## src/rtl/kvs_pkg.sv

```systemverilog
// Shared constants and FSM encoding for the memcached binary-protocol datapath.
// Used by the RX parser and the TX response builder.
package kvs_pkg;

   localparam logic [7:0] MC_MAGIC_REQ = 8'h80;
   localparam logic [7:0] MC_MAGIC_RSP = 8'h81;
   localparam logic [7:0] MC_OP_GET    = 8'h00;
   localparam logic [7:0] MC_OP_SET    = 8'h01;
   localparam int         MC_HDR_LEN   = 24;
   localparam logic [4:0] MC_HDR_LAST  = 5'(MC_HDR_LEN - 1);

   localparam logic [2:0] ERR_NONE    = 3'd0;
   localparam logic [2:0] ERR_MAGIC   = 3'd1;
   localparam logic [2:0] ERR_TRUNC   = 3'd2;
   localparam logic [2:0] ERR_KEY_LEN = 3'd3;
   localparam logic [2:0] ERR_LEN     = 3'd4;

   typedef enum logic [2:0] {
      ST_IDLE  = 3'd0,
      ST_HDR   = 3'd1,
      ST_EXT   = 3'd2,
      ST_KEY   = 3'd3,
      ST_VAL   = 3'd4,
      ST_DONE  = 3'd5,
      ST_DRAIN = 3'd6
   } mc_state_e;

endpackage

```

## src/rtl/kvs_key_hash.sv

```systemverilog
// Rotate-left-5 / XOR key hash; the result addresses the storage RAM directly.
// Shared between the RX parser and the TX path.
module kvs_key_hash #(
   parameter int HASH_W = 17
) (
   input  logic              rx_clk,
   input  logic              sys_rst,
   input  logic              clr,
   input  logic              en,
   input  logic [7:0]        data,
   output logic [HASH_W-1:0] hash
);

   logic [HASH_W-1:0] hash_r;

   function automatic logic [HASH_W-1:0] hash_step(input logic [HASH_W-1:0] h, input logic [7:0] b);
      hash_step = {h[HASH_W-6:0], h[HASH_W-1:HASH_W-5]} ^ {{(HASH_W-8){1'b0}}, b};
   endfunction

   // Hash accumulator; clear wins over a simultaneous update
   always_ff @(posedge rx_clk or posedge sys_rst) begin
      if (sys_rst) begin
         hash_r <= '0;
      end else if (clr) begin
         hash_r <= '0;
      end else if (en) begin
         hash_r <= hash_step(hash_r, data);
      end else begin
         hash_r <= hash_r;
      end
   end

   assign hash = hash_r;

endmodule

```

## src/rtl/kvs_mc_parser.sv

```systemverilog
// Memcached binary request parser: header decode, key stream + hash, value stream,
// done/error pulses toward the TX response builder. All outputs registered.
module kvs_mc_parser
   import kvs_pkg::*;
#(
   parameter int MAX_KEY = 250,
   parameter int HASH_W  = 17
) (
   input  logic              rx_clk,
   input  logic              sys_rst,
   input  logic              mc_dv,
   input  logic [7:0]        mc_data,
   output logic              hdr_valid,
   output logic [7:0]        hdr_magic,
   output logic [7:0]        hdr_opcode,
   output logic [15:0]       hdr_key_len,
   output logic [7:0]        hdr_ext_len,
   output logic [31:0]       hdr_body_len,
   output logic [31:0]       hdr_opaque,
   output logic              key_dv,
   output logic [7:0]        key_data,
   output logic [HASH_W-1:0] key_hash,
   output logic              key_hash_vld,
   output logic              val_dv,
   output logic [7:0]        val_data,
   output logic              req_done,
   output logic              err_vld,
   output logic [2:0]        err_code
);

   localparam logic [15:0] MAX_KEY_LEN = 16'(MAX_KEY);

   mc_state_e   state_r, state_nx;
   logic [4:0]  idx_r, idx_nx;
   logic [31:0] len_r, len_nx;
   logic        armed_r;
   logic        hdr_cap_s, hash_clr_s, hash_en_s;
   logic        hdr_valid_r, hdr_valid_nx, key_dv_r, key_dv_nx, key_hash_vld_r, key_hash_vld_nx;
   logic        val_dv_r, val_dv_nx, req_done_r, req_done_nx, err_vld_r, err_vld_nx;
   logic [2:0]  err_code_r, err_code_nx;
   logic [7:0]  key_data_r, val_data_r;
   logic [7:0]  hdr_magic_r, hdr_opcode_r, hdr_ext_len_r;
   logic [15:0] hdr_key_len_r;
   logic [31:0] hdr_body_len_r, hdr_opaque_r;
   logic [31:0] val_len_s, after_key_len_s, after_ext_len_s, after_hdr_len_s;
   mc_state_e   after_key_st_s, after_ext_st_s, after_hdr_st_s;
   logic        key_too_long_s, len_bad_s;

   assign val_len_s      = hdr_body_len_r - {24'd0, hdr_ext_len_r} - {16'd0, hdr_key_len_r};
   assign key_too_long_s = (hdr_key_len_r > MAX_KEY_LEN);
   assign len_bad_s      = (({25'd0, hdr_ext_len_r} + {17'd0, hdr_key_len_r}) > {1'b0, hdr_body_len_r});

   // Successor phase after each section, skipping empty sections in the same cycle
   always_comb begin
      after_key_st_s  = ST_DONE;
      after_key_len_s = 32'd0;
      if (val_len_s != 32'd0) begin
         after_key_st_s  = ST_VAL;
         after_key_len_s = val_len_s;
      end else begin
         after_key_st_s  = ST_DONE;
         after_key_len_s = 32'd0;
      end
      if (hdr_key_len_r != 16'd0) begin
         after_ext_st_s  = ST_KEY;
         after_ext_len_s = {16'd0, hdr_key_len_r};
      end else begin
         after_ext_st_s  = after_key_st_s;
         after_ext_len_s = after_key_len_s;
      end
      if (hdr_ext_len_r != 8'd0) begin
         after_hdr_st_s  = ST_EXT;
         after_hdr_len_s = {24'd0, hdr_ext_len_r};
      end else begin
         after_hdr_st_s  = after_ext_st_s;
         after_hdr_len_s = after_ext_len_s;
      end
   end

   // Next-state and next-output decode
   always_comb begin
      state_nx        = state_r;
      idx_nx          = idx_r;
      len_nx          = len_r;
      hdr_cap_s       = 1'b0;
      hash_clr_s      = 1'b0;
      hash_en_s       = 1'b0;
      hdr_valid_nx    = 1'b0;
      key_dv_nx       = 1'b0;
      key_hash_vld_nx = 1'b0;
      val_dv_nx       = 1'b0;
      req_done_nx     = 1'b0;
      err_vld_nx      = 1'b0;
      err_code_nx     = err_code_r;
      case (state_r)
         ST_IDLE: begin
            // armed_r holds off a frame already in flight when reset released
            if (mc_dv && armed_r) begin
               hdr_cap_s  = 1'b1;
               hash_clr_s = 1'b1;
               if (mc_data == MC_MAGIC_REQ) begin
                  state_nx = ST_HDR;
                  idx_nx   = 5'd1;
               end else begin
                  err_vld_nx  = 1'b1;
                  err_code_nx = ERR_MAGIC;
                  state_nx    = ST_DRAIN;
               end
            end else begin
               state_nx = ST_IDLE;
            end
         end
         ST_HDR: begin
            if (!mc_dv) begin
               err_vld_nx  = 1'b1;
               err_code_nx = ERR_TRUNC;
               idx_nx      = 5'd0;
               state_nx    = ST_IDLE;
            end else if (idx_r == MC_HDR_LAST) begin
               hdr_cap_s    = 1'b1;
               hdr_valid_nx = 1'b1;
               idx_nx       = 5'd0;
               if (key_too_long_s) begin
                  err_vld_nx  = 1'b1;
                  err_code_nx = ERR_KEY_LEN;
                  state_nx    = ST_DRAIN;
               end else if (len_bad_s) begin
                  err_vld_nx  = 1'b1;
                  err_code_nx = ERR_LEN;
                  state_nx    = ST_DRAIN;
               end else begin
                  state_nx = after_hdr_st_s;
                  len_nx   = after_hdr_len_s;
               end
            end else begin
               hdr_cap_s = 1'b1;
               idx_nx    = idx_r + 5'd1;
            end
         end
         ST_EXT, ST_KEY, ST_VAL: begin
            if (!mc_dv) begin
               err_vld_nx  = 1'b1;
               err_code_nx = ERR_TRUNC;
               state_nx    = ST_IDLE;
            end else begin
               key_dv_nx = (state_r == ST_KEY);
               hash_en_s = (state_r == ST_KEY);
               val_dv_nx = (state_r == ST_VAL);
               if (len_r == 32'd1) begin
                  if (state_r == ST_EXT) begin
                     state_nx = after_ext_st_s;
                     len_nx   = after_ext_len_s;
                  end else if (state_r == ST_KEY) begin
                     key_hash_vld_nx = 1'b1;
                     state_nx        = after_key_st_s;
                     len_nx          = after_key_len_s;
                  end else begin
                     state_nx = ST_DONE;
                     len_nx   = 32'd0;
                  end
               end else begin
                  len_nx = len_r - 32'd1;
               end
            end
         end
         ST_DONE: begin
            req_done_nx = 1'b1;
            state_nx    = ST_DRAIN;
         end
         ST_DRAIN: begin
            if (!mc_dv) begin
               state_nx = ST_IDLE;
            end else begin
               state_nx = ST_DRAIN;
            end
         end
         default: begin
            state_nx = ST_IDLE;
         end
      endcase
   end

   // FSM, counters and registered stream/pulse outputs
   always_ff @(posedge rx_clk or posedge sys_rst) begin
      if (sys_rst) begin
         state_r        <= ST_IDLE;
         idx_r          <= 5'd0;
         len_r          <= 32'd0;
         armed_r        <= 1'b0;
         hdr_valid_r    <= 1'b0;
         key_dv_r       <= 1'b0;
         key_data_r     <= 8'd0;
         key_hash_vld_r <= 1'b0;
         val_dv_r       <= 1'b0;
         val_data_r     <= 8'd0;
         req_done_r     <= 1'b0;
         err_vld_r      <= 1'b0;
         err_code_r     <= ERR_NONE;
      end else begin
         state_r        <= state_nx;
         idx_r          <= idx_nx;
         len_r          <= len_nx;
         armed_r        <= armed_r | ~mc_dv;
         hdr_valid_r    <= hdr_valid_nx;
         key_dv_r       <= key_dv_nx;
         key_data_r     <= key_dv_nx ? mc_data : key_data_r;
         key_hash_vld_r <= key_hash_vld_nx;
         val_dv_r       <= val_dv_nx;
         val_data_r     <= val_dv_nx ? mc_data : val_data_r;
         req_done_r     <= req_done_nx;
         err_vld_r      <= err_vld_nx;
         err_code_r     <= err_code_nx;
      end
   end

   // Header field capture by byte index; CAS and reserved bytes fall through
   always_ff @(posedge rx_clk or posedge sys_rst) begin
      if (sys_rst) begin
         hdr_magic_r    <= 8'd0;
         hdr_opcode_r   <= 8'd0;
         hdr_key_len_r  <= 16'd0;
         hdr_ext_len_r  <= 8'd0;
         hdr_body_len_r <= 32'd0;
         hdr_opaque_r   <= 32'd0;
      end else if (hdr_cap_s) begin
         case (idx_r)
            5'd0:    hdr_magic_r           <= mc_data;
            5'd1:    hdr_opcode_r          <= mc_data;
            5'd2:    hdr_key_len_r[15:8]   <= mc_data;
            5'd3:    hdr_key_len_r[7:0]    <= mc_data;
            5'd4:    hdr_ext_len_r         <= mc_data;
            5'd8:    hdr_body_len_r[31:24] <= mc_data;
            5'd9:    hdr_body_len_r[23:16] <= mc_data;
            5'd10:   hdr_body_len_r[15:8]  <= mc_data;
            5'd11:   hdr_body_len_r[7:0]   <= mc_data;
            5'd12:   hdr_opaque_r[31:24]   <= mc_data;
            5'd13:   hdr_opaque_r[23:16]   <= mc_data;
            5'd14:   hdr_opaque_r[15:8]    <= mc_data;
            5'd15:   hdr_opaque_r[7:0]     <= mc_data;
            default: hdr_magic_r           <= hdr_magic_r;
         endcase
      end
   end

   kvs_key_hash #(.HASH_W(HASH_W)) u_key_hash (
      .rx_clk  (rx_clk),
      .sys_rst (sys_rst),
      .clr     (hash_clr_s),
      .en      (hash_en_s),
      .data    (mc_data),
      .hash    (key_hash)
   );

   assign hdr_valid    = hdr_valid_r;
   assign hdr_magic    = hdr_magic_r;
   assign hdr_opcode   = hdr_opcode_r;
   assign hdr_key_len  = hdr_key_len_r;
   assign hdr_ext_len  = hdr_ext_len_r;
   assign hdr_body_len = hdr_body_len_r;
   assign hdr_opaque   = hdr_opaque_r;
   assign key_dv       = key_dv_r;
   assign key_data     = key_data_r;
   assign key_hash_vld = key_hash_vld_r;
   assign val_dv       = val_dv_r;
   assign val_data     = val_data_r;
   assign req_done     = req_done_r;
   assign err_vld      = err_vld_r;
   assign err_code     = err_code_r;

endmodule
```

## config.mk

```make
export PLATFORM = asap7
export DESIGN_NAME = kvs_mc_parser
export DESIGN_NICKNAME = d
export VERILOG_FILES = /design/src/rtl/kvs_pkg.sv /design/src/rtl/kvs_key_hash.sv /design/src/rtl/kvs_mc_parser.sv
export SDC_FILE = /design/constraint.sdc
export NUM_CORES = 1
export LEC_CHECK = 0
export ABC_CLOCK_PERIOD_IN_PS = 410
export BUFFER_PORTS_ARGS = -buffer_cell BUFx2_ASAP7_75t_R
export CORE_AREA = 0.8 0.8 20.8 21
export CORNER = BC
export CTS_CLUSTER_DIAMETER = 5
export DETAILED_ROUTE_END_ITERATION = 7
export DIE_AREA = 0 0 21.6 21.8
export PLACE_DENSITY_LB_ADDON = 0.2
export SYNTH_ARGS = -nofsm -noshare
export SYNTH_HDL_FRONTEND = slang
export SYNTH_SLANG_ARGS = --single-unit
```

## constraint.sdc

```tcl
# times in ps, capacitances in fF
create_clock -name rx_clk -period 410 [get_ports rx_clk]
set_clock_uncertainty 10 [all_clocks]
set_input_delay 20.5 -clock rx_clk [delete_from_list [all_inputs] [get_ports rx_clk]]
set_output_delay 20.5 -clock rx_clk [all_outputs]
set_load 1 [all_outputs]
```

==> results of run 1 <==
[sequential cells by signal (all words and copies together), names as in the netlist]
| register | count |
|---|---|
| hdr_body_len | 32 |
| hdr_opaque | 32 |
| len_r | 32 |
| armed_r | 1 |
| err_code | 3 |
| req_done | 1 |
| val_dv | 1 |
| hdr_key_len | 16 |
| hdr_opcode | 8 |
| hdr_magic | 8 |
| hdr_valid | 1 |
| key_dv | 1 |
| idx_r | 5 |
| u_key_hash.hash | 17 |
| val_data | 8 |
| hdr_ext_len | 8 |
| err_vld | 1 |
| state_r | 3 |
| key_hash_vld | 1 |
| key_data | 8 |
[cell type report]
type	count	area, sq um	area share
clock buffer	21	4.082	0.01796
multi-input combinational	990	108.8	0.4785
tap	148	4.316	0.01899
sequential	187	70.89	0.3118
tie	187	8.179	0.03598
clock inverter	9	1.575	0.006927
timing repair buffer	264	20.73	0.09121
inverter	200	8.777	0.03861
[critical path, stage by stage, from the launching register on]
cell and delay [ps]:
DFFASRHQNx1 52, OR2x2 25, FAx1 32, OA211x2 31
OAI21x1 26, AO31x2 19, OR4x1 29, OA31x2 18
AO222x2 29, AO221x2 31, AO21x1 35, NAND2x1 18
AND4x1 23
[kinds of logic after synthesis]
kind of cell             after synthesis
other                                  1
adder cells (fa/ha/maj)               22
XOR/XNOR                              99
buffers and inverters                307
flip-flops                           187
AO/OA/AOI/OAI                        540
AND/OR/NAND/NOR                      329
[synth_stat cells (16+ instances only)]
library cell  number  area share
XOR2x2            27       0.022
OAI22x1           20       0.015
AND4x1            37       0.019
AND3x1            48       0.021
AOI21x1           34       0.020
DFFASRHQNx1      187        0.36
AO21x1           188       0.084
OA211x2           33       0.020
NAND2x1           73       0.032
BUFx2             96       0.036
AND2x2            55       0.024
OR3x1             30       0.013
XNOR2x2           71       0.058
NOR2x1            17      0.0076
INVx1            200       0.044
OAI21x1           16      0.0095
OA21x2           177       0.092
OR2x2             28       0.012
[power groups by stage]
stage          clock network (mW)  registers (mW)  logic [mW]
2_1_floorplan                   0            1.18        3.89
5_1_grt                     0.603            1.28        4.68
6_report                    0.578            1.26        4.52
4_1_cts                     0.580            1.26        4.47
3_3_place_gp                    0            1.27        4.40
3_5_place_dp                    0            1.28        4.43
[worst min-delay path by stage]
stage                                   start                  end  slack (ps)  cells after the start
after floorplan                    mc_data[4]         hdr_magic[4]          15                      1
after global placement    u_key_hash.hash[11]  u_key_hash.hash[16]          28                      1
after detailed placement   u_key_hash.hash[8]   u_key_hash.hash[8]          29                      1
after CTS                          mc_data[3]          val_data[3]           2                      6
after global routing               mc_data[3]          val_data[3]           1                      6
final                              mc_data[3]          val_data[3]           5                      6
[what timing repair did]
action | in CTS | in global routing
endpoints found under the setup margin | 2 | 22
gates resized for setup | 0 | 2
hold buffers | 34 | 0
setup buffers | 4 | 9
pin swaps | 1 | 4
hold endpoints to repair | 187 | 0
[routing by layer]
| layer | vias to the layer above | track usage |
|---|---|---|
| M1 | 5637 | - |
| M2 | 8716 | 0.3039 |
| M3 | 1272 | 0.2609 |
| M4 | 139 | 0.03967 |
| M5 | 0 | 0.02774 |
| M6 | 0 | 0 |
| M7 | - | 0 |
==> results.txt, run 1 <==
The capture point of the critical path was err_code[0]. Once placement completed, the tool counted placed cells totaling 1,929. The run finished with clean final reports. The first global-routing pass estimated 7.625 mm of wire. The share of the clock period used by the worst path after layout is 0.9798, and the final non-filler cell total is 2,006. The final wirelength came out at 5.061 mm.

Counting flops and latches in the post-synthesis netlist gives 187. The standard cell area after detailed placement is 217.9 sq um. The clock insertion delay at the later pin of the skew report was 70 ps; the number of distinct library cells after synthesis was 44. In this run the register-to-register setup slack is 8 ps.

Entering global routing, the biggest net connects 52 pins. Signed area change from the synthesized netlist to the final layout: 15.51%. The worst hold path class is in -> reg.

Setup repair after global routing could not meet its margin everywhere. The most common library cell in the layout ignoring fill and taps is INVx1. The run gives 0 as the total count of hold-check failures in the final report. The detailed router finished its first iteration with 359 violations. The number of clock buffers inserted by TritonCTS is 17, and the cell area after synthesis is 196.8 sq um.

The starting utilization of the core area was 0.4930. The core utilization of the finished layout was 0.5694. The routed design could run at a clock period as short as 401.7 ps. Core footprint: 399.2 sq um. Summed over all nets, the half-perimeter wirelength after detailed placement is 3.749 mm.

The count of buffers from port buffering was 156; the xor/xnor share of the synthesized area was 0.08075. The die covers 470.9 sq um. Setup slack closes at 8.265 ps. The run gives 0.1289 as the global router's overall resource usage. For the switching power, the log shows 2.701 mW.

Detailed routing placed a total of 2.509 mm of wire on M3. For the final routed database, the setup TNS stands at 0 ps. Critical register-to-register path startpoint: hdr_ext_len[0]. The number of antenna diodes in the final layout is 0.

The detailed router placed 15,760 vias in this run. In this run the worst setup path begins at hdr_ext_len[0]. Combinational family with the most area after synthesis: compound AO/OA/AOI/OAI gates. TritonCTS built the clock tree. The count of cells along the worst register-to-register path is 12, and the remaining antenna violation count after routing is 0.

Arithmetic-cell share of the synthesized area counting full adders, half adders and majority gates: 0.01800. On the final layout, the worst hold slack is 4.691 ps. The design draws 6.361 mW.

The Yosys warning count is 1, and the switching fraction of total power is 0.4247. Data arrives at the worst endpoint at 442 ps. The largest voltage drop on the vdd net was 7.921 mV; the routed length on M2 was 1.806 mm.

The worst register-to-register path ends at err_code[0]. Once layout is done, the placed cells without fillers occupy 227.3 sq um. Die height: 21.80 um. For this run, the top clock speed supported by timing is 2489 MHz. The slew at the pin closest to its max-slew limit is 178.6 ps, and the net total in the final layout is 1,867.

The first detailed-routing pass ran for 4 iterations. Before CTS, the worst setup slack after placement is 5.309 ps. Summed over all cells, the static leakage comes to 128.2 nW. The fraction of layout instances using a drive strength above 1 was 0.3950. The ratio of routed vias to standard cells is 7.858, and the M4 layer wire length in the routed design is 632 um. Final weighted congestion of routability-driven global placement: 0.5955.

The tree is rooted in a BUFx4. After detailed routing, the number of remaining DRC violations is 0. The routed length per placed instance is 2.523 um, and the synthesized instance count is 1,485. The share of synthesized area occupied by flip-flops and latches is 0.3602, and the total global routing overflow is 0. The number of global-route vias before repair is 13,890, and the power per standard cell area is 27,980 nW/um^2.

The longest clock path from root to sink contains 2 buffers. The run gives 157 as the number of ports placed on the die boundary. In this run the top signal layer used is M5. The count of final max-slew check failures was 0. The startpoint class of the critical path was a flip-flop. Of all nets on the critical path, the largest fanout is 11.

Max-cap violations in this run came to 0. Number of sinks handled by clock tree synthesis: 187. Among all flip-flop cells after synthesis, the most frequent one is DFFASRHQNx1.

Leaving out fill and tap cells, the most frequent cells in the layout are INVx1, BUFx2, AO21x1. For the part of the power in combinational logic, the log shows 0.711. The simple-gate share of the synthesized area is 0.1554. The layout filler cell count is 2,143.

Required time reported for the critical path endpoint: 451 ps. After clock tree synthesis, the clock-pin slew on the worst setup and hold paths is 15 ps. The async set or reset register ratio after synthesis is 1.000.

The H-tree level count came out at 4. Die boundary width: 21.60 um. After synthesis, the mean cell area works out to 0.1325 sq um.

The proportion of power drawn by flip-flops and latches was 0.198. Max-slew headroom at the worst pin: 0.4419. STA classifies the critical path endpoint as a flip-flop.

The logs give 0.091 for the clock share of power and 74 for the standard-cell row count. The critical path is of the reg -> reg type. Setup violations remaining at the end of the flow were counted as 0. The fraction of the mapped netlist area in compound gates is 0.2985, and the internal power of the cells is 3.659 mW.
Note: power is estimated with default switching activity, not from simulation.
==> inputs of run 2 (changes only) <==
Settings changed: CORE_AREA 0.8 0.8 20.8 21 to 0.8 0.8 20.7 20.9, DIE_AREA 0 0 21.6 21.8 to 0 0 21.5 21.7, GPL_TIMING_DRIVEN from default to 0, MAX_ROUTING_LAYER from default to M5, SYNTH_HIERARCHICAL from default to 1, SYNTH_MINIMUM_KEEP_SIZE from default to 0.
==> results.txt, run 2 <==
The ratio of routed vias to standard cells was 7.641 (-2.8%). In the layout the commonest cells are BUFx2, INVx1, DFFASRHQNx1, TIEHIx1, OA21x2. The tools report the standard cell area after detailed placement as 220.9 sq um (+1.4%). The top achievable clock speed is 2350 MHz (-5.6%), and the total half-perimeter wirelength after legalization and detailed placement is 3.998 mm (+6.6%). The max-slew headroom at the worst pin is 0.5597 (+0.1178). For the global router's overall resource usage, the log shows 0.1780 (+0.04910). Traced cell by cell, the critical path runs through OR2x2 -> FAx1 -> INVx1 -> OA211x2 -> BUFx3 -> OA31x2 -> XNOR2x2 -> NAND2x1 -> OA211x2 -> OA211x2 -> AND5x2 -> OR5x2 -> AND2x4 -> BUFx12f -> OA211x2 -> AOI21x1. In this design, the critical path's most frequently occurring cell is OA211x2.

The routed length per placed instance is 2.572 um (+1.9%), and the maximum buffer depth of the clock tree is 2 (unchanged). The share of synthesized area occupied by flip-flops and latches was 0.3618 (+0.001635). STA classifies the critical path startpoint as a flip-flop. The number of global-route vias before repair is 14,150 (+1.8%), and the pin count of the biggest net entering global routing is 58 (+12%).

For the switching power, the log shows 1.964 mW (-27%). The tools report the internal power of the cells as 2.854 mW (-22%). The proportion of power drawn by flip-flops and latches was 0.201 (+0.003). For the required time reported for the critical path endpoint, the log shows 450 ps (about the same). The logs give 67 ps (-2 ps) for the clock insertion delay at the later pin of the skew report and 74 (unchanged) for the standard-cell row count.

The setup path with the least slack is of type reg -> reg. The Yosys warning count came out at 33 (+32). The remaining antenna violation count after routing is 0 (unchanged), and the global-route wire length before repair is 7.940 mm (+4.1%). The flow ran to the end, but the final reports show violations. The signed area change from the synthesized netlist to the final layout came out at 19.54%. The final weighted congestion of routability-driven global placement was 0.6773 (+14%).

The library cell used most frequently in the layout, excluding fill and tap cells, is BUFx2. Sorting the synthesized cells by area gives the leading types as DFFASRHQNx1, OA21x2, AO21x1. In this run the worst hold path is classified as in -> reg. The tools report the total count of hold-check failures in the final report as 0 (unchanged). The area of the die was 466.6 sq um (-0.92%); the residual DRC count was 0 (unchanged).

The run gives 0 (unchanged) as the total of max-cap violations. Tracing the worst setup path back leads to its startpoint at hdr_key_len[0]. Share of the synthesized area in the top cell type: 0.3618 (+0.001635). The tools report the final total negative setup slack as -308.4 ps (-308.4 ps). The switching fraction of total power was 0.4077 (-0.01704); the worst setup margin was -15.57 ps (-23.84 ps). The fraction of layout instances using a drive strength above 1 works out to 0.4257 (+0.03063).

Final non-filler cell total: 2,072 (+3.3%). The run gives 1,954 (+1.3%) as the post-placement cell count. The run gives 48 (+9.1%) as the number of distinct library cells after synthesis.

The count of final max-slew check failures was 0 (unchanged); the final standard cell area without fillers was 234.2 sq um (+3.0%). The clock root buffer is BUFx4. Number of vias after detailed routing: 15,830 (+0.43%).

The checks that failed: setup timing. The leakage component of the power was 143.8 nW (+12%). The stage delay of the slowest cell on the critical path was 46 ps (-6 ps); the die boundary width was 21.50 um (-0.46%). For the first-iteration detailed-routing DRC count, the log shows 295 (-18%). The number of endpoints failing setup at the final stage is 32 (+32). Dominant cell by count in the synthesized netlist: INVx1.

The slew at the pin closest to its max-slew limit came out at 140.9 ps (-37.71 ps). The minimum clock period after layout is 425.6 ps (+23.84 ps). The largest individual stage delay along the critical path comes from the cell DFFASRHQNx1. By count the netlist is led by INVx1, DFFASRHQNx1, OA21x2. The count of buffer and inverter cells on the critical path is 3 (+3).

The largest total area in the synthesized netlist belongs to DFFASRHQNx1. The part of the power in combinational logic was 0.678 (-0.033); the async set or reset register ratio after synthesis was 1.000 (unchanged). The primary flip-flop cell chosen by synthesis mapping was DFFASRHQNx1. Setup repair after global routing could not meet its margin everywhere. The synthesis-stage register bit count works out to 187 (unchanged).

The run gives 157 (unchanged) as the number of ports placed on the die boundary. The run gives 17 (unchanged) as the number of clock buffers inserted by TritonCTS. The tools report the antenna diode instance count as 0 (unchanged). The cell class contributing the biggest share of worst-path delay is compound AO/OA/AOI/OAI gates.

The total global routing overflow was 0 (unchanged). The clock transition time at the flip-flop clock pins of the worst setup and hold paths was 18 ps (+3 ps); the overall power after layout was 4.819 mW (-24%). The largest voltage drop on the vdd net is 6.024 mV (-24%). For the H-tree level count, the log shows 4 (unchanged). The worst register-to-register path begins at hdr_key_len[0].

The die height is 21.70 um (-0.46%). The clock share of power was 0.121 (+0.030); the highest net fanout along the worst path was 8 (-3). The synthesized area per cell works out to 0.1339 sq um (+1.0%).

Type of destination of the critical path: a flip-flop. The number of sinks handled by clock tree synthesis was 187 (unchanged); the share of the clock period used by the worst path after layout was 1.038 (+0.05814). The run gives 4 (unchanged) as the number of detailed-routing iterations run before antenna repair. For the synthesized instance count, the log shows 1,463 (-1.5%). The source of the worst hold timing path is mc_data[4]. The cell area after synthesis was 195.9 sq um (-0.45%); the data arrival time at the worst-slack endpoint was 465 ps (+23 ps).

The core footprint was 397.0 sq um (-0.54%); the power per standard cell area was 20,580 nW/um^2 (-26%). The net total in the final layout came out at 1,932 (+3.5%). TritonCTS built the clock tree. For the worst setup slack after placement, the log shows -60.34 ps (-65.65 ps). The layout filler cell count is 2,166 (+1.1%), and the starting utilization of the core area is 0.4934 (about the same). The count of buffers from port buffering works out to 155 (-0.64%). For the final wirelength, the log shows 5.329 mm (+5.3%).
## run 2: cell count changes after synthesis, sizes merged, moves of 9 or more
cell,delta
AND4,-13
NAND2,+33
OR2,+12
AND3,+9
AO21,-28
XOR2,-13
OAI22,-12
BUF,-17
XNOR2,+9
## run 2: layer usage
layer	track usage	vias to the layer above	wire length [um]
M2	0.3175	8807	1893
M1	-	5692	-
M6	-	0	0
M7	-	-	0
M4	0.03208	175	569
M5	0.03361	0	160
M3	0.2845	1158	2705
## run 2: repair_timing
item	CTS	global route
pin swaps	20	24
hold buffers	37	0
resized for setup	13	8
hold endpoints to repair	253	0
endpoints found under the setup margin	38	32
setup buffers	39	13
cloned	0	0
## run 2: cell families after synthesis
family,count (synthesis),synth area share
AO/OA/AOI/OAI,502,0.2846
XOR/XNOR,95,0.07784
adder cells (fa/ha/maj),22,0.01808
buffers and inverters,296,0.08596
flip-flops,187,0.3618
other,2,0.0004465
AND/OR/NAND/NOR,359,0.1712
## run 2: layout make-up
cell class / count / area (sq um) / share of cell area
repair buffers: 247 / 19.74 / 0.08430
well taps: 148 / 4.316 / 0.01843
flip-flops and latches: 187 / 70.89 / 0.3027
inverters: 206 / 9.200 / 0.03929
multi-input cells: 978 / 108.5 / 0.4633
clock inverters: 7 / 0.8748 / 0.003736
clock buffers: 24 / 4.505 / 0.01924
tie cells: 187 / 8.179 / 0.03493
plain buffers: 88 / 7.990 / 0.03412
## run 2: worst reg2reg max path: stages (launching register included)
cell and delay [ps]:
DFFASRHQNx1 46, OR2x2 23, FAx1 20, INVx1 14, OA211x2 29, BUFx3 16, OA31x2 19, XNOR2x2 24
NAND2x1 9, OA211x2 28, OA211x2 27, AND5x2 24, OR5x2 45, AND2x4 23, BUFx12f 15, OA211x2 28
AOI21x1 10
## run 2: final timing paths
path	to	slack, ps	cells past startpoint
setup / recovery	len_r[11]	-16	16
hold / removal	key_data[4]	2	4
setup reg to reg	len_r[11]	-16	16
hold reg to reg	len_r[22]	30	1
max in group asynchronous	hdr_opaque[14]	316	7
min in group asynchronous	err_code[1]	15	7
## run 2: per-stage QoR
stage            util  hold WS (ps)
2_1_floorplan       -         15.38
4_1_cts        0.5869       0.01081
3_3_place_gp   0.5538         29.11
6_report       0.5898         1.802
5_1_grt        0.5898        0.7849
3_5_place_dp   0.5563         25.39
## run 2: power by group through the flow
stage	Sequential [mW]	Clock [mW]	Combinational, mW
6_report	0.967	0.583	3.27
5_1_grt	0.977	0.605	3.37
4_1_cts	0.966	0.587	3.21
3_5_place_dp	0.984	0	3.07
3_3_place_gp	0.994	0	3.04
2_1_floorplan	0.973	0	2.62
==> inputs of run 3 (changes only) <==
Settings changed: PLACE_DENSITY from default to 0.73, PLACE_DENSITY_LB_ADDON 0.2 to default, RECOVER_POWER from default to 50, SKIP_CTS_REPAIR_TIMING from default to 1.
==> results.txt, run 3 (synthesized netlist as in run 2, its figures left out) <==
The run finished, with violations left. The checks that failed: setup timing. The power per standard cell area is 20,520 nW/um^2 (-0.27%), and the count of final max-slew check failures is 0 (unchanged). The post-placement cell count is 1,953 (-0.051%).

Total count of hold-check failures in the final report: 0 (unchanged). The routed length on M2 was 1.844 mm (-2.6%). CTS placed an instance of BUFx4 at the clock tree root. The core utilization of the finished layout was 0.5817 (-0.008079); the fraction of layout instances using a drive strength above 1 was 0.4139 (-0.01174). The minimum clock period after layout is 455.1 ps (+29.55 ps), and the clock transition time at the flip-flop clock pins of the worst setup and hold paths is 14 ps (-4 ps). Highest net fanout along the worst path: 6 (-2).

The worst register-to-register path begins at hdr_key_len[0]. The tools report the top achievable clock speed as 2197 MHz (-6.5%). The required time reported for the critical path endpoint is 450 ps (about the same), and the die boundary width is 21.50 um (unchanged).

The logs give 0.205 (+0.004) for the proportion of power drawn by flip-flops and latches and 1,902 (-1.6%) for the net total in the final layout. The antenna diode instance count is 0 (unchanged), and the total global routing overflow is 0 (unchanged). Count of buffers from port buffering: 155 (unchanged). For the first-iteration detailed-routing DRC count, the log shows 370 (+25%). The number of ports placed on the die boundary was 157 (unchanged). The die height was 21.70 um (unchanged). The run gives 1.960 mW (-0.23%) as the switching power. Leaving out fill and tap cells, the most frequent cell in the layout is BUFx2. The overall power after layout is 4.740 mW (-1.6%). The critical path in this run is classified as reg -> reg. For the number of global-route vias before repair, the log shows 13,680 (-3.3%). The worst setup path is launched from a flip-flop. The ratio of routed vias to standard cells was 7.781 (+1.8%); the final non-filler cell total was 2,042 (-1.4%). The tools report the number of detailed-routing iterations run before antenna repair as 4 (unchanged).

The tools report the number of sinks handled by clock tree synthesis as 187 (unchanged). Largest voltage drop on the vdd net: 6.318 mV (+4.9%). The number of vias after detailed routing is 15,890 (+0.36%). Internal power of the cells: 2.780 mW (-2.6%). The run gives 2.748 mm (+1.6%) as the detailed-routed wire length on M3. TritonCTS built the clock tree. The share of the clock period used by the worst path after layout works out to 1.110 (+0.07208). The remaining antenna violation count after routing was 0 (unchanged); the cell depth of the worst min-delay path was 4 (unchanged). The slew at the pin closest to its max-slew limit was 215.5 ps (+74.65 ps); the worst setup margin was -45.13 ps (-29.55 ps). For the M4 layer wire length in the routed design, the log shows 551 um (-3.2%). The worst setup slack for register-to-register paths is -45 ps (-30 ps), and the signed area change from the synthesized netlist to the final layout is 17.90%. The part of the power in combinational logic is 0.674 (-0.004), and the final weighted congestion of routability-driven global placement is 0.6596 (-2.6%). Setup repair after global routing could not meet its margin everywhere.

Leaving out fill and tap cells, the most frequent cells in the layout are BUFx2, INVx1, DFFASRHQNx1, TIEHIx1, OA21x2. The tools report the core footprint as 397.0 sq um (unchanged). Clock insertion delay at the later pin of the skew report: 67 ps (about the same). The worst setup path is captured at a flip-flop. The number of endpoints failing setup at the final stage was 32 (unchanged); the H-tree level count was 4 (unchanged). The count of cells along the worst register-to-register path was 18 (+2).

For the total of max-cap violations, the log shows 0 (unchanged). The source of the worst hold timing path was mc_data[1]. The worst hold path terminates at hdr_body_len[17]. The logs give 64 (+10%) for the pin count of the biggest net entering global routing and 7.709 mm (-2.9%) for the global-route wire length before repair.

The clock share of power is 0.120 (about the same). The switching fraction of total power was 0.4134 (+0.005795); the data arrival time at the worst-slack endpoint was 495 ps (+29 ps). The global router's overall resource usage is 0.1720 (-0.006031), and the routed length per placed instance is 2.579 um (+0.29%). The worst register-to-register path ends at len_r[20].

The area of the die was 466.6 sq um (unchanged). The residual DRC count was 0 (unchanged). Total half-perimeter wirelength after legalization and detailed placement: 3.978 mm (-0.50%). The standard-cell row count is 74 (unchanged). The worst hold path class is in -> reg. The leakage component of the power was 139.8 nW (-2.8%). The max-slew headroom at the worst pin came out at 0.3265 (-0.2333). The maximum buffer depth of the clock tree was 2 (unchanged); the final wirelength was 5.267 mm (-1.2%). The starting utilization of the core area is 0.4934 (unchanged). For the number of clock buffers inserted by TritonCTS, the log shows 17 (unchanged).
==> run 3: worst max-delay path by stage <==
| stage | from | endpoint | slack (ps) | cells past startpoint |
|---|---|---|---|---|
| floorplan | hdr_ext_len[0] | len_r[8] | -19 | 15 |
| global placement | sys_rst | hdr_opaque[17] | -58 | 2 |
| CTS | hdr_ext_len[0] | len_r[11] | -71 | 15 |
| detailed placement | hdr_ext_len[0] | len_r[11] | -63 | 15 |
| finish | hdr_key_len[0] | len_r[20] | -45 | 18 |
| global route | hdr_key_len[0] | len_r[11] | -54 | 17 |
==> run 3: routing by layer <==
metal  track usage  share of wire
M3          0.2802           0.52
M7               -              0
M4         0.02614           0.10
M2          0.3073           0.35
M5         0.02969          0.024
M6               -              0
==> run 3: power by group through the flow <==
stage / sequential [mW] / combinational [mW] / clock (mW)
after floorplan: 0.973 / 2.62 / 0
after global placement: 0.994 / 3.03 / 0
after detailed placement: 0.986 / 3.06 / 0
after CTS: 0.971 / 3.07 / 0.574
after global routing: 0.983 / 3.30 / 0.594
final: 0.974 / 3.20 / 0.570
==> run 3: area by class of cell <==
type	count	area, sq um
fillers	2059	166.1
multi-input cells	978	108.3
flip-flops and latches	187	70.89
repair buffers	215	16.40
inverters	206	9.142
tie cells	187	8.179
plain buffers	90	8.048
well taps	148	4.316
clock buffers	21	4.082
clock inverters	10	1.575
==> run 3: through the flow <==
stage / TNS (ps) / hold slack, ps / cell area [sq um] / worst slack, ps
after floorplan: -312.8 / 15.38 / 204.3 / -19.14
after global placement: -7954 / 29.04 / 219.9 / -58.23
after detailed placement: -1780 / 29.11 / 220.5 / -63.32
after CTS: -2046 / -34.06 / 226.2 / -70.61
after global routing: -1523 / 0.4778 / 231.0 / -53.68
final: -1253 / 4.221 / 231.0 / -45.13
==> run 3: critical path, stage by stage, from the launching register on <==
cell and delay (ps):
DFFASRHQNx1 43, BUFx6f 15, OR2x2 17, FAx1 28, INVx1 16, OA211x2 29
OR5x1 44, AOI211x1 20, BUFx3 19, AND4x1 24, AOI221x1 13, AO31x2 22
AND4x1 12, OR5x2 44, AND2x4 23, BUFx12f 15, BUFx4f 15, OAI21x1 6
AO32x1 18
